File: config.mk
export PLATFORM = ihp-sg13g2
export DESIGN_NAME = sc_race_timebase
export DESIGN_NICKNAME = d
export VERILOG_FILES = /design/src/rtl/sc_race_timebase_pkg.sv /design/src/rtl/sc_race_prescaler.sv /design/src/rtl/sc_race_timebase.sv
export SDC_FILE = /design/constraint.sdc
export NUM_CORES = 1
export LEC_CHECK = 0
export ABC_AREA = 1
export BUFFER_PORTS_ARGS = -buffer_cell sg13g2_buf_2
export CAP_MARGIN = 20
export CELL_PAD_IN_SITES_DETAIL_PLACEMENT = 1
export CELL_PAD_IN_SITES_GLOBAL_PLACEMENT = 2
export CORE_ASPECT_RATIO = 1.4
export CORE_MARGIN = 20
export CORE_UTILIZATION = 37
export DETAILED_ROUTE_END_ITERATION = 7
export GPL_TIMING_DRIVEN = 0
export PLACE_DENSITY = 0.79
export RECOVER_POWER = 25
export SLEW_MARGIN = 20
export SYNTH_ARGS = -nofsm -noshare
export SYNTH_HDL_FRONTEND = slang
export SYNTH_SLANG_ARGS = --single-unit
File: constraint.sdc
create_clock -name SC_RaceTimebase_CLOCK_50 -period 1.49 [get_ports SC_RaceTimebase_CLOCK_50]
set_clock_uncertainty 0.1 [all_clocks]
set_input_delay 0.149 -clock SC_RaceTimebase_CLOCK_50 [delete_from_list [all_inputs] [get_ports SC_RaceTimebase_CLOCK_50]]
set_output_delay 0.149 -clock SC_RaceTimebase_CLOCK_50 [all_outputs]
set_load 0.02 [all_outputs]
File: src/rtl/sc_race_timebase_pkg.sv
// rtl/sc_race_timebase_pkg.sv - shared state encodings and default sizing for the race timebase
package sc_race_timebase_pkg;

  typedef enum logic [1:0] {
    ST_IDLE    = 2'b00,
    ST_RUNNING = 2'b01,
    ST_PAUSED  = 2'b10,
    ST_TIMEOUT = 2'b11
  } rt_state_e;

  localparam int unsigned RT_DEFAULT_DIVISOR   = 50000000;
  localparam int unsigned RT_DEFAULT_DATAWIDTH = 8;

endpackage

File: src/rtl/sc_race_prescaler.sv
// rtl/sc_race_prescaler.sv - divide-by-DIVISOR counter with a registered terminal-count pulse
module sc_race_prescaler
  import sc_race_timebase_pkg::*;
#(
  parameter int unsigned DIVISOR = RT_DEFAULT_DIVISOR
) (
  input  logic clk,
  input  logic rst_n,
  input  logic en,
  input  logic clr,
  output logic last,
  output logic tc
);

  localparam int unsigned W = (DIVISOR > 2) ? $clog2(DIVISOR) : 1;
  localparam logic [W-1:0] LAST_VAL = W'(DIVISOR - 1);

  logic [W-1:0] count_q, count_d;
  logic         tc_q, tc_d;

  assign last = (count_q == LAST_VAL);
  assign tc   = tc_q;

  // Clear outranks enable so a same-cycle clear never leaks a pulse.
  always_comb begin
    count_d = count_q;
    tc_d    = 1'b0;
    if (clr) begin
      count_d = '0;
    end else if (en) begin
      if (last) begin
        count_d = '0;
        tc_d    = 1'b1;
      end else begin
        count_d = count_q + 1'b1;
      end
    end
  end

  always_ff @(posedge clk or negedge rst_n) begin
    if (!rst_n) begin
      count_q <= '0;
      tc_q    <= 1'b0;
    end else begin
      count_q <= count_d;
      tc_q    <= tc_d;
    end
  end

endmodule

File: src/rtl/sc_race_timebase.sv
// rtl/sc_race_timebase.sv - race countdown FSM: start/pause/clear, seconds register and tick output
module sc_race_timebase
  import sc_race_timebase_pkg::*;
#(
  parameter int unsigned RaceTimebase_DIVISOR   = RT_DEFAULT_DIVISOR,
  parameter int unsigned RaceTimebase_DATAWIDTH = RT_DEFAULT_DATAWIDTH
) (
  input  logic                              SC_RaceTimebase_CLOCK_50,
  input  logic                              SC_RaceTimebase_RESET_InLow,
  input  logic                              SC_RaceTimebase_START_InHigh,
  input  logic                              SC_RaceTimebase_PAUSE_InHigh,
  input  logic                              SC_RaceTimebase_CLEAR_InHigh,
  input  logic [RaceTimebase_DATAWIDTH-1:0] SC_RaceTimebase_LOAD_InBUS,
  output logic                              SC_RaceTimebase_TICK_OutHigh,
  output logic [RaceTimebase_DATAWIDTH-1:0] SC_RaceTimebase_SECONDS_OutBUS,
  output logic [1:0]                        SC_RaceTimebase_STATE_OutBUS,
  output logic                              SC_RaceTimebase_TIMEOUT_OutHigh
);

  localparam int unsigned DW = RaceTimebase_DATAWIDTH;

  rt_state_e         state_q, state_d;
  logic [DW-1:0]     seconds_q, seconds_d;
  logic              pre_en, pre_clr, pre_last, pre_tc;

  logic clear, pause, start;
  assign clear = SC_RaceTimebase_CLEAR_InHigh;
  assign pause = SC_RaceTimebase_PAUSE_InHigh;
  assign start = SC_RaceTimebase_START_InHigh;

  sc_race_prescaler #(
    .DIVISOR(RaceTimebase_DIVISOR)
  ) u_prescaler (
    .clk  (SC_RaceTimebase_CLOCK_50),
    .rst_n(SC_RaceTimebase_RESET_InLow),
    .en   (pre_en),
    .clr  (pre_clr),
    .last (pre_last),
    .tc   (pre_tc)
  );

  // Priority CLEAR > PAUSE > START; the prescaler only advances on an uncontested RUNNING cycle.
  always_comb begin
    state_d   = state_q;
    seconds_d = seconds_q;
    pre_en    = 1'b0;
    pre_clr   = 1'b0;
    if (clear) begin
      state_d   = ST_IDLE;
      seconds_d = '0;
      pre_clr   = 1'b1;
    end else begin
      case (state_q)
        ST_IDLE: begin
          pre_clr = 1'b1;
          if (!pause && start) begin
            seconds_d = SC_RaceTimebase_LOAD_InBUS;
            state_d   = (SC_RaceTimebase_LOAD_InBUS != '0) ? ST_RUNNING : ST_TIMEOUT;
          end
        end
        ST_RUNNING: begin
          if (pause) begin
            state_d = ST_PAUSED;
          end else begin
            pre_en = 1'b1;
            if (pre_last) begin
              if (seconds_q <= DW'(1)) begin
                seconds_d = '0;
                state_d   = ST_TIMEOUT;
              end else begin
                seconds_d = seconds_q - 1'b1;
              end
            end
          end
        end
        ST_PAUSED: begin
          if (!pause && start) begin
            state_d = ST_RUNNING;
          end
        end
        ST_TIMEOUT: begin
          pre_clr = 1'b1;
        end
        default: begin
          state_d = ST_IDLE;
          pre_clr = 1'b1;
        end
      endcase
    end
  end

  always_ff @(posedge SC_RaceTimebase_CLOCK_50 or negedge SC_RaceTimebase_RESET_InLow) begin
    if (!SC_RaceTimebase_RESET_InLow) begin
      state_q   <= ST_IDLE;
      seconds_q <= '0;
    end else begin
      state_q   <= state_d;
      seconds_q <= seconds_d;
    end
  end

  assign SC_RaceTimebase_TICK_OutHigh    = pre_tc;
  assign SC_RaceTimebase_SECONDS_OutBUS  = seconds_q;
  assign SC_RaceTimebase_STATE_OutBUS    = state_q;
  assign SC_RaceTimebase_TIMEOUT_OutHigh = (state_q == ST_TIMEOUT);

endmodule

* Word-level counts from Yosys, hierarchy flattened
Index checks and enable logic that the tools add are counted.
** Storage, ports and cells
- Register bits after elaboration :: 37
- Output and inout bits :: 12
- Bits of input ports :: 13
- Logic and storage cells :: 52
** Operators by class
- Reductions and logical operators :: 10
- Magnitude comparators :: 1
- Add/sub/neg operators :: 2
- Multiplexer cells :: 25
- Eq/ne operators :: 10
** Operator list (count)
- 26-bit 2-to-1 mux :: 3
- 8-bit 2-to-1 mux :: 5
- 26-bit by 1-bit adder with 26-bit output, second input constant :: 1
- 26-bit equality test, second input constant :: 1
- 8-bit one-hot mux with 2 select lines :: 1
- 2-bit 2-to-1 mux :: 7
- 3-bit != test, second input constant :: 4
- 8-bit by 1-bit <= comparator with 1-bit output, second input constant :: 1
- 1-bit 2-to-1 mux :: 8
- 4-bit != test, second input constant :: 2
- 8-bit nonzero test :: 1
- 8-bit by 1-bit subtractor with 8-bit output, second input constant :: 1
- 2-bit one-hot mux with 3 select lines :: 1
- 5-bit AND reduction :: 1
- 2-bit equality test, second input constant :: 2
- 4-bit AND reduction :: 1
- 4-bit nonzero test :: 1
- 3-bit nonzero test :: 1
- 2-bit by 1-bit equality test with 1-bit output, second input constant :: 1
- 2-bit logical NOT :: 1
- 2-bit nonzero test :: 1
- 2-bit OR reduction :: 1
- 1-bit logical AND :: 1
- 1-bit logical NOT :: 1

* Depth between registers and ports, before layout
Gate-level depths: netlist of the first run.
- Word-level depth :: 6
- Depth in mapped cells :: 11
- Depth with buffers taken out :: 11

* Hierarchy
From an unflattened synthesis of the first run, not the netlist that was laid out.
** Second synthesis, totals
- Cell total of the unflattened synthesis :: 276
- Area, all modules :: 3799.2 um2
** Modules (own cells, without submodules)
- sc_race_prescaler :: cells each 171, area an instance 2505.7 um2, instances 1, seq. area each 1322.7 um2
- sc_race_timebase :: cells each 105, area an instance 1293.6 um2, instances 1, seq. area each 489.9 um2

* Worst setup path after synthesis of the first run
OpenSTA, ideal clock, no wires.
- Path kind :: register to register
- From :: reg u_prescaler.count_q[7]
- To :: reg u_prescaler.count_q[25]
- Data required time :: 1.270 ns
- Path slack :: 0.116 ns
- Clock period less this slack :: 1.374 ns
- Setup time :: 0.120 ns
- Data arrival time :: 1.155 ns
- Path buffers :: 0
- Cell stages (with the launch flop) :: 10
- Path through :: dfrbpq_1 > nand2_2 > inv_2 > nand4_1 > nor3_2 > nand3_1 > nor3_2 > nand2_1 > nand2_1 > nor2b_2
** On the way
- Word-level cells in the longest chain between the ends :: 4
- Elaborated cells between the ends (all ways) :: 5
- Those cells by class :: add/sub: 1; eq/ne: 1; mux: 3
** RTL lines
- start: declaration :: RTL line sc_race_prescaler.sv:18 : logic [W-1:0] count_q, count_d;
- start signal: assignment :: RTL line sc_race_prescaler.sv:45 : count_q <= count_d;
- 26-bit by 1-bit adder with 26-bit output / 26-bit equality test (equally long branches) :: RTL line sc_race_prescaler.sv:35, sc_race_prescaler.sv:21
- 26-bit 2-to-1 mux * :: RTL line sc_race_prescaler.sv:31 : if (last) begin
- 26-bit 2-to-1 mux * :: RTL line sc_race_prescaler.sv:30 : end else if (en) begin
- 26-bit 2-to-1 mux * :: RTL line sc_race_prescaler.sv:28 : if (clr) begin
Every way passes the cells marked *; elsewhere a longest branch is shown, timed or not. The select of a mux whose other input is x is not followed.
A chain may end at the register's enable or synchronous reset.

* Final worst setup path of the first run
- From :: reg u_prescaler.count_q[1]
- To :: reg u_prescaler.count_q[20]
The elaborated chain is that of the path after synthesis.

==> flow_summary.ini, run 1 <==
[status]
status = finished with violations
violations = negative setup slack

[timing]
worstMarginPinSlew_ns = 0.250
relSlewSlack = 0.900
finalHoldViolCount = 0
setup_viol = 5
period_share = 1.04
drv_fanout = 0
rsz0062_at_grt = true
finalMaxSlewViolations = 0
post-route-min-period_ns = 1.55
final.setup.worst_slack_ns = -0.0595
fmax_ghz = 0.645

[critical_path]
critPathLaunchType = flip-flop
crit_type = flip-flop to flip-flop
path_cells = nand2_2 -> inv_2 -> nand4_1 -> buf_2 -> nor3_2 -> nand3_1 -> buf_4 -> buf_8 -> nor3_2 -> buf_1 -> nand3b_1 -> nand2_1
crit_path_max_incr_delay_ns = 0.20
crit_cells = 12
slowest_stage = dfrbpq_2
path_max_fanout = 4
r2r_cells = 12
required_ns = 1.51
critPathArrivalTime_ns = 1.57
crit_top_cell = nor3_2
critPathTopFamily = simple AND/OR/NAND/NOR gates
timing.critical_path.buf_inv = 5
cp-end-kind = flip-flop

[cells_and_area]
nets = 396
fin_util = 0.489
fin_area_sq_um = 4950
drive_gt1_frac = 0.260
syn2layout_area_growth_pct = 26.3
layout_common_cells = inv_1 (43), buf_1 (42), nor2_1 (37)
final_common_cell = inv_1
fillerInstances = 774
num_antenna_cells = 0

[power_and_ir_drop]
combPwrFrac = 0.179
leakagePower_nw = 301
power_density_nw_per_um2 = 478
p_sw_uw = 565
p_sw_frac = 0.239
internal_power_mw = 1.80
seqPwrFrac = 0.616
clockPowerShare = 0.204
irDropWorstVdd_mv = 3.86

[drt]
wl_per_cell_um = 24.9
totalWireLength_um = 9550
antenna_left = 0
vias = 2252
viasPerCell = 5.86
drc = 0
drt-pass1-iter-count = 4
first_iter_violations = 132

[cts]
h-tree-depth = 3
ctsRootBufferMaster = buf_4
cts_buffers = 9
clock_path_buffers = 2
clock_latency_ns = 0.24
cts_tree = done
clkSinkCount = 37
clk_pin_slew_ns = 0.04

[global_routing]
overflow = 0
first_global_vias = 2268
grt_first_pass_wirelength_um = 14500
grt.total_usage = 0.0655
grt_antenna_before_repair = 0
grt_max_degree = 9

[hold_path]
hold_path_class = primary input to flip-flop
worstHoldPathCells = 3

[placement]
routabilityCongestion = 0.504
post-dp-hpwl_um = 6820
dpl-instance-area_sq_um = 4200
port_buffers = 24

[flow_run]
cap_violations = 0

[logic_synthesis]
synth_compound_area_frac = 0.0981
synth_cell_types = 26
synth_top_cells_by_area = dfrbpq_1 (46%), nor2_1 (7.8%), nand2_1 (7.0%), inv_1 (6.1%), nor3_1 (5.6%)
synthSimpleGateAreaFrac = 0.363
synth-seq-cells = 37
seq_area_frac_synth = 0.463
synth_mux_area_frac = 0
syn_inst = 293
synthesis.area_sq_um = 3920
synth_comb_area_leader = simple AND/OR/NAND/NOR gates
syn_nets = 306
synth.top_cell.area_share = 0.463
yosys.area.top_type = dfrbpq_1
ys_warn_count = 1
synthXorXnorAreaFrac = 0.00370
syn_area_per_cell_sq_um = 13.4

[die]
start_util = 0.387
die-area_sq_um = 20500
core_sq_um = 10100
dieWidth_um = 127
tapCellCount = 0
die_y_um = 162
rows = 31
boundaryPins = 25
## final timing paths
check	start	end	slack, ns
min in group asynchronous	SC_RaceTimebase_RESET_InLow	u_prescaler.count_q[23]	0.20
min reg2reg	u_prescaler.count_q[15]	u_prescaler.count_q[15]	0.21
max reg2reg	u_prescaler.count_q[1]	u_prescaler.count_q[20]	-0.06
min	SC_RaceTimebase_LOAD_InBUS[4]	SC_RaceTimebase_SECONDS_OutBUS[4]	0.05
max	u_prescaler.count_q[1]	u_prescaler.count_q[20]	-0.06
max in group asynchronous	SC_RaceTimebase_RESET_InLow	u_prescaler.count_q[15]	0.76
## power by group through the flow
stage / sequential [mW] / combinational [mW] / clock, mW
2_1_floorplan: 1.49 / 0.188 / 0
3_3_place_gp: 1.47 / 0.360 / 0
3_5_place_dp: 1.47 / 0.373 / 0
4_1_cts: 1.46 / 0.394 / 0.492
5_1_grt: 1.46 / 0.474 / 0.542
6_report: 1.46 / 0.424 / 0.483
## synth_stat cells
cell / instances
nor2b_1: 9
inv_2: 2
nor2_2: 1
and3_1: 1
nor2_1: 42
nand2_1: 38
nor4_1: 7
a21oi_1: 13
buf_2: 1
nand3b_1: 1
dfrbpq_1: 37
buf_1: 3
nand2_2: 3
a221oi_1: 2
xnor2_1: 1
nor3_1: 24
or2_1: 1
nand2b_1: 5
nor2b_2: 3
a22oi_1: 6
o21ai_1: 19
nor3_2: 3
and2_1: 3
inv_1: 44
nand4_1: 6
nand3_1: 18
## worst min-delay path, delay by kind of cell
family / cells / cell delay [ns]
buf+inv: 1 / 0.06
compound gates: 2 / 0.14
## sequential cells by signal, indices dropped and copies added (netlist names)
name,count
u_prescaler.count_q,26
SC_RaceTimebase_SECONDS_OutBUS,8
SC_RaceTimebase_STATE_OutBUS,2
u_prescaler.tc,1
## routing by layer
metal   wire (um)  global-route usage
Metal4        171             0.00137
Metal3       3610              0.0906
Metal2       5770               0.181
Metal5          0                   0
## per-stage QoR
| stage | instances | TNS [ns] | power (mW) | hold slack [ns] | setup slack [ns] |
|---|---|---|---|---|---|
| floorplan | 293 | 0 | 1.68 | 0.108 | 0.116 |
| global placement | 317 | -2.79 | 1.83 | 0.202 | -0.212 |
| detailed placement | 326 | -4.94 | 1.84 | 0.207 | -0.442 |
| CTS | 355 | -0.0219 | 2.34 | 0.0430 | -0.0152 |
| global route | 384 | -1.05 | 2.48 | 0.0400 | -0.122 |
| finish | 384 | -0.131 | 2.36 | 0.0476 | -0.0595 |
## repair_timing
| action | 4_1_cts | 5_1_grt |
|---|---|---|
| gates resized for setup | 16 | 39 |
| setup buffers | 15 | 30 |
| cloned | 0 | 0 |
| hold buffers | 2 | 0 |
| setup endpoints to repair | 24 | 26 |
| pin swaps | 7 | 25 |
| hold endpoints to repair | 2 | 0 |
## area by class of cell
type                    instances  area [sq um]  share of cell area
repair buffers                 80           726               0.147
plain buffers                   3          25.4             0.00513
multi-input cells             206          1960               0.395
inverters                      46           261              0.0528
flip-flops and latches         37          1830               0.371
clock inverters                 3          16.3             0.00330
clock buffers                   9           131              0.0264
## kinds of logic (layout without fill, tap and decap cells)
group                     Yosys count  after routing
DFF                                37             37
buffers and inverters              50            141
xor gates and xnor gates            1              1
and+or+nand+nor                   165            165
AOI/OAI and AO/OA                  40             40
Note: power is estimated with default switching activity, not from simulation.
==> inputs of run 2 (changes only) <==
--- a/config.mk
+++ b/config.mk
@@ -13,10 +13,10 @@
 export CORE_ASPECT_RATIO = 1.4
 export CORE_MARGIN = 20
 export CORE_UTILIZATION = 37
+export CTS_CLUSTER_DIAMETER = 100
 export DETAILED_ROUTE_END_ITERATION = 7
 export GPL_TIMING_DRIVEN = 0
 export PLACE_DENSITY = 0.79
-export RECOVER_POWER = 25
 export SLEW_MARGIN = 20
 export SYNTH_ARGS = -nofsm -noshare
 export SYNTH_HDL_FRONTEND = slang
==> run 2 against run 1 <==
  * Sequential power hardly changed
  * Via count about the same
  * Critical path type unchanged
  * Global-route usage stayed put
  * Register-to-register slack hardly changed
  * The flow still finishes with violations (negative setup slack)
==> flow_summary.ini, run 2 (synthesis results as in run 1) <==
[die]
tapCellCount = 0
die_y_um = 162
boundaryPins = 25
dieWidth_um = 127
die-area_sq_um = 20500
rows = 31
core_sq_um = 10100
start_util = 0.387

[cells_and_area]
top_register = u_prescaler.count_q
final_common_cell = inv_1
fin_area_sq_um = 4950
fillerInstances = 773
layout_common_cells = inv_1 (43), buf_1 (41), nor2_1 (37)
drive_gt1_frac = 0.263
num_antenna_cells = 0
largest_reg_flops = 26
nets = 396
syn2layout_area_growth_pct = 26.3

[cts]
cts_tree = done
clock_path_buffers = 2
clk_pin_slew_ns = 0.04
ctsRootBufferMaster = buf_4
clock_latency_ns = 0.24
clkSinkCount = 37
cts_buffers = 9
h-tree-depth = 3

[power_and_ir_drop]
power_density_nw_per_um2 = 478
irDropWorstVdd_mv = 3.86
seqPwrFrac = 0.616
clockPowerShare = 0.204
internal_power_mw = 1.80
p_sw_frac = 0.239
p_sw_uw = 565
leakagePower_nw = 301
combPwrFrac = 0.180

[placement]
post-dp-hpwl_um = 6820
routabilityCongestion = 0.504
dpl-instance-area_sq_um = 4200
dpl_worst_slack_ns = -0.442
port_buffers = 24

[timing]
setup_viol = 5
period_share = 1.04
finalMaxSlewViolations = 0
post-route-min-period_ns = 1.55
worstMarginPinSlew_ns = 0.250
final.setup.worst_slack_ns = -0.0595
drv_fanout = 0
fmax_ghz = 0.645
rsz0062_at_grt = true
finalHoldViolCount = 0
relSlewSlack = 0.900

[drt]
wl_per_cell_um = 24.9
viasPerCell = 5.86
metal2_length_um = 5770
drt-pass1-iter-count = 4
drc = 0
wl_metal3_um = 3610
first_iter_violations = 132
totalWireLength_um = 9560
vias = 2251
antenna_left = 0
wl_metal4_um = 171

[critical_path]
path_max_fanout = 4
required_ns = 1.51
critPathLaunchType = flip-flop
timing.critical_path.buf_inv = 5
crit_top_cell = nor3_2
critPathArrivalTime_ns = 1.57
r2r_cells = 12
cp-end-kind = flip-flop
slowest_stage = dfrbpq_2
crit_path_max_incr_delay_ns = 0.20
critPathTopFamily = simple AND/OR/NAND/NOR gates
crit_type = flip-flop to flip-flop
crit_cells = 12
path_cells = nand2_2 -> inv_2 -> nand4_1 -> buf_2 -> nor3_2 -> nand3_1 -> buf_4 -> buf_8 -> nor3_2 -> buf_1 -> nand3b_1 -> nand2_1

[global_routing]
first_global_vias = 2268
overflow = 0
grt_first_pass_wirelength_um = 14500
grt_max_degree = 9
grt_antenna_before_repair = 0
grt.total_usage = 0.0655

[status]
status = finished with violations
violations = negative setup slack

[hold_path]
worstHoldPathCells = 3
hold_path_class = primary input to flip-flop

[flow_run]
cap_violations = 0
==> run 2: cell count changes in the layout (fill, tap and decap cells not counted) <==
cell / delta
buf_1: -1
buf_2: +1
==> run 2: routing by layer <==
metal	part of all wire	global-route usage	vias to the layer above
Metal1	-	-	1184
Metal2	0.60	0.181	1041
Metal3	0.38	0.0906	26
Metal4	0.018	0.00137	0
Metal5	0	0	-
==> run 2: path summary, 6_finish.rpt <==
kind / slack, ns / endpoint / start
setup reg to reg: -0.06 / u_prescaler.count_q[20] / u_prescaler.count_q[1]
hold / removal: 0.05 / SC_RaceTimebase_SECONDS_OutBUS[4] / SC_RaceTimebase_LOAD_InBUS[4]
max in group asynchronous: 0.81 / u_prescaler.count_q[15] / SC_RaceTimebase_RESET_InLow
min in group asynchronous: 0.16 / u_prescaler.count_q[23] / SC_RaceTimebase_RESET_InLow
setup / recovery: -0.06 / u_prescaler.count_q[20] / u_prescaler.count_q[1]
hold reg to reg: 0.21 / u_prescaler.count_q[15] / u_prescaler.count_q[15]
==> run 2: layout make-up <==
type,instances,area (sq um),area share
multi-input combinational,206,1960,0.395
sequential,37,1830,0.370
timing repair buffer,80,728,0.147
inverter,46,261,0.0528
clock buffer,9,131,0.0264
buffer,3,25.4,0.00513
clock inverter,3,16.3,0.00330
==> run 2: what timing repair did <==
item,4_1_cts,5_1_grt
gates cloned,0,0
pin swaps,7,25
setup buffers,15,30
setup endpoints to repair,24,26
resized for setup,16,39
hold buffers,2,0
hold endpoints to repair,2,0
==> run 2: power by group through the flow <==
| stage | sequential, mW | clock, mW | combinational, mW |
|---|---|---|---|
| after CTS | 1.46 | 0.492 | 0.394 |
| after global routing | 1.46 | 0.542 | 0.474 |
| after global placement | 1.47 | 0 | 0.360 |
| after detailed placement | 1.47 | 0 | 0.373 |
| after floorplan | 1.49 | 0 | 0.188 |
| final | 1.46 | 0.483 | 0.425 |
==> run 2: tightest hold or removal path: stages <==
cell     delay, ns
buf_2         0.06
a22oi_1       0.08
a21oi_1       0.06
==> run 2: stage by stage <==
stage          TNS, ns  hold WS, ns  instances   util  total power, mW
2_1_floorplan        0        0.108        293      -             1.68
3_3_place_gp     -2.79        0.202        317  0.409             1.83
3_5_place_dp     -4.94        0.207        326  0.415             1.84
4_1_cts        -0.0219       0.0430        355  0.451             2.34
5_1_grt          -1.05       0.0400        384  0.489             2.48
6_report        -0.131       0.0476        384  0.489             2.37
==> inputs of run 3 (changes only) <==
--- a/config.mk
+++ b/config.mk
@@ -7,7 +7,7 @@
 export LEC_CHECK = 0
 export ABC_AREA = 1
 export BUFFER_PORTS_ARGS = -buffer_cell sg13g2_buf_2
-export CAP_MARGIN = 20
+export CAP_MARGIN = 10
 export CELL_PAD_IN_SITES_DETAIL_PLACEMENT = 1
 export CELL_PAD_IN_SITES_GLOBAL_PLACEMENT = 2
 export CORE_ASPECT_RATIO = 1.4
@@ -16,7 +16,7 @@
 export CTS_CLUSTER_DIAMETER = 100
 export DETAILED_ROUTE_END_ITERATION = 7
 export GPL_TIMING_DRIVEN = 0
-export PLACE_DENSITY = 0.79
+export PLACE_DENSITY = 0.85
 export SLEW_MARGIN = 20
 export SYNTH_ARGS = -nofsm -noshare
 export SYNTH_HDL_FRONTEND = slang
==> run 3 against run 2 <==
  * The flow now finishes without violations
  * Non-clock buffer count shrank 16
  * Hold slack better by 0.013 ns
  * Via count up 0.18%
  * Wire length grew 2.4%
  * Sequential cell count did not move
  * Critical path depth did not move
  * Die area stayed put
  * Critical endpoint is now u_prescaler.count_q[21]
  * Largest power group unchanged
  * Highest routed layer unchanged
==> flow_summary.ini, run 3 (synthesis results as in run 1) <==
[status]
status = finished, final reports clean

[die]
boundaryPins = 25
die_y_um = 162
start_util = 0.387
dieWidth_um = 127
die-area_sq_um = 20500
core_sq_um = 10100
rows = 31
tapCellCount = 0

[cts]
clock_path_buffers = 2
h-tree-depth = 3
clock_latency_ns = 0.23
clkSinkCount = 37
ctsRootBufferMaster = buf_4
cts_tree = done
cts_buffers = 9
clk_pin_slew_ns = 0.04

[cells_and_area]
largest_reg_flops = 26
final_common_cell = inv_1
syn2layout_area_growth_pct = 23.9
top_register = u_prescaler.count_q
drive_gt1_frac = 0.283
num_antenna_cells = 0
fin_util = 0.480
nets = 380
layout_common_cells = inv_1 (41), nor2_1 (33), buf_2 (32)

[power_and_ir_drop]
internal_power_mw = 1.80
clockPowerShare = 0.202
p_sw_uw = 561
p_sw_frac = 0.238
leakagePower_nw = 310
combPwrFrac = 0.179
irDropWorstVdd_mv = 6.71
power_density_nw_per_um2 = 486
seqPwrFrac = 0.619

[timing]
finalMaxSlewViolations = 0
relSlewSlack = 0.898
setup_viol = 0
rsz0062_at_grt = true
finalHoldViolCount = 0
holdWs_ns = 0.0607
post-route-min-period_ns = 1.48
worstMarginPinSlew_ns = 0.256
fmax_ghz = 0.674
period_share = 0.996
drv_fanout = 0

[hold_path]
hold_path_class = primary input to flip-flop

[global_routing]
grt_antenna_before_repair = 0
grt_first_pass_wirelength_um = 15100
grt_max_degree = 9
overflow = 0
first_global_vias = 2303
grt.total_usage = 0.0669

[drt]
drc = 0
antenna_left = 0
wl_per_cell_um = 26.6
drt-pass1-iter-count = 4
vias = 2255
viasPerCell = 6.13
first_iter_violations = 134
totalWireLength_um = 9780

[critical_path]
required_ns = 1.50
crit_type = flip-flop to flip-flop
critPathArrivalTime_ns = 1.49
cp-end-kind = flip-flop
path_max_fanout = 4
critPathLaunchType = flip-flop

[placement]
post-dp-hpwl_um = 7020
routabilityCongestion = 0.507
port_buffers = 24

[flow_run]
cap_violations = 0
[run 3: cell types whose count changed in the layout (fill, tap and decap cells not counted), moves of 2 or more]
cell and change:
nand2_1 -3, nor2_2 +4, nor3_2 -2, buf_8 +2, nor2_1 -4, nor3_1 +2, a21oi_1 +2, a21oi_2 -2
nand2_2 +3, buf_1 -15, inv_1 -2, buf_2 -2
[run 3: timing repair]
| item | 4_1_cts | 5_1_grt |
|---|---|---|
| setup buffers | 19 | 10 |
| hold endpoints to repair | 2 | 0 |
| hold buffers | 2 | 0 |
| pin swaps | 10 | 15 |
| endpoints found under the setup margin | 24 | 27 |
| gates resized for setup | 16 | 42 |
[run 3: layer usage]
layer	share of wire	GRT usage	routed length, um	vias to the layer above
Metal2	0.59	0.189	5780	1058
Metal3	0.38	0.0904	3680	49
Metal4	0.033	0	318	0
Metal1	-	-	-	1148
Metal5	0	0	0	-
[run 3: power by group through the flow]
stage | combinational [mW] | sequential [mW] | clock (mW)
after floorplan | 0.188 | 1.49 | 0
after global placement | 0.360 | 1.47 | 0
after detailed placement | 0.376 | 1.47 | 0
after CTS | 0.396 | 1.46 | 0.494
after global routing | 0.470 | 1.47 | 0.537
final | 0.421 | 1.46 | 0.476
[run 3: layout make-up]
class | count | area, sq um
clock inverter | 3 | 16.3
timing repair buffer | 64 | 619
sequential | 37 | 1830
fill | 762 | 5270
buffer | 3 | 39.9
clock buffer | 9 | 131
inverter | 46 | 269
multi-input combinational | 206 | 1950
[run 3: worst paths after layout]
check | from | slack, ns | endpoint | cells past startpoint
setup reg to reg | u_prescaler.count_q[3] | 0.005 | u_prescaler.count_q[21] | 12
min in group asynchronous | SC_RaceTimebase_RESET_InLow | 0.16 | u_prescaler.count_q[25] | 2
hold reg to reg | u_prescaler.count_q[20] | 0.21 | u_prescaler.count_q[20] | 2
hold / removal | SC_RaceTimebase_LOAD_InBUS[0] | 0.06 | SC_RaceTimebase_SECONDS_OutBUS[0] | 3
setup / recovery | u_prescaler.count_q[3] | 0.005 | u_prescaler.count_q[21] | 12
max in group asynchronous | SC_RaceTimebase_RESET_InLow | 0.80 | u_prescaler.count_q[21] | 3
[run 3: critical path: stages, from the launching register on]
cell	delay, ns
dfrbpq_2	0.20
nand2_2	0.05
nor2b_2	0.05
nand4_1	0.11
buf_2	0.11
nor3_2	0.12
nand3_1	0.10
buf_4	0.11
buf_8	0.08
nor3_2	0.10
nand2_1	0.08
nand2b_1	0.06
nor2b_1	0.09
[run 3: through the flow]
step	instance area [sq um]	cells	power, mW	setup WS, ns	setup TNS, ns
2_1_floorplan	3920	293	1.68	0.116	0
3_3_place_gp	4140	317	1.83	-0.207	-2.70
3_5_place_dp	4200	326	1.85	-0.496	-4.85
4_1_cts	4580	359	2.35	-0.0287	-0.0893
5_1_grt	4860	368	2.47	-0.135	-0.669
6_report	4860	368	2.36	0.00547	0
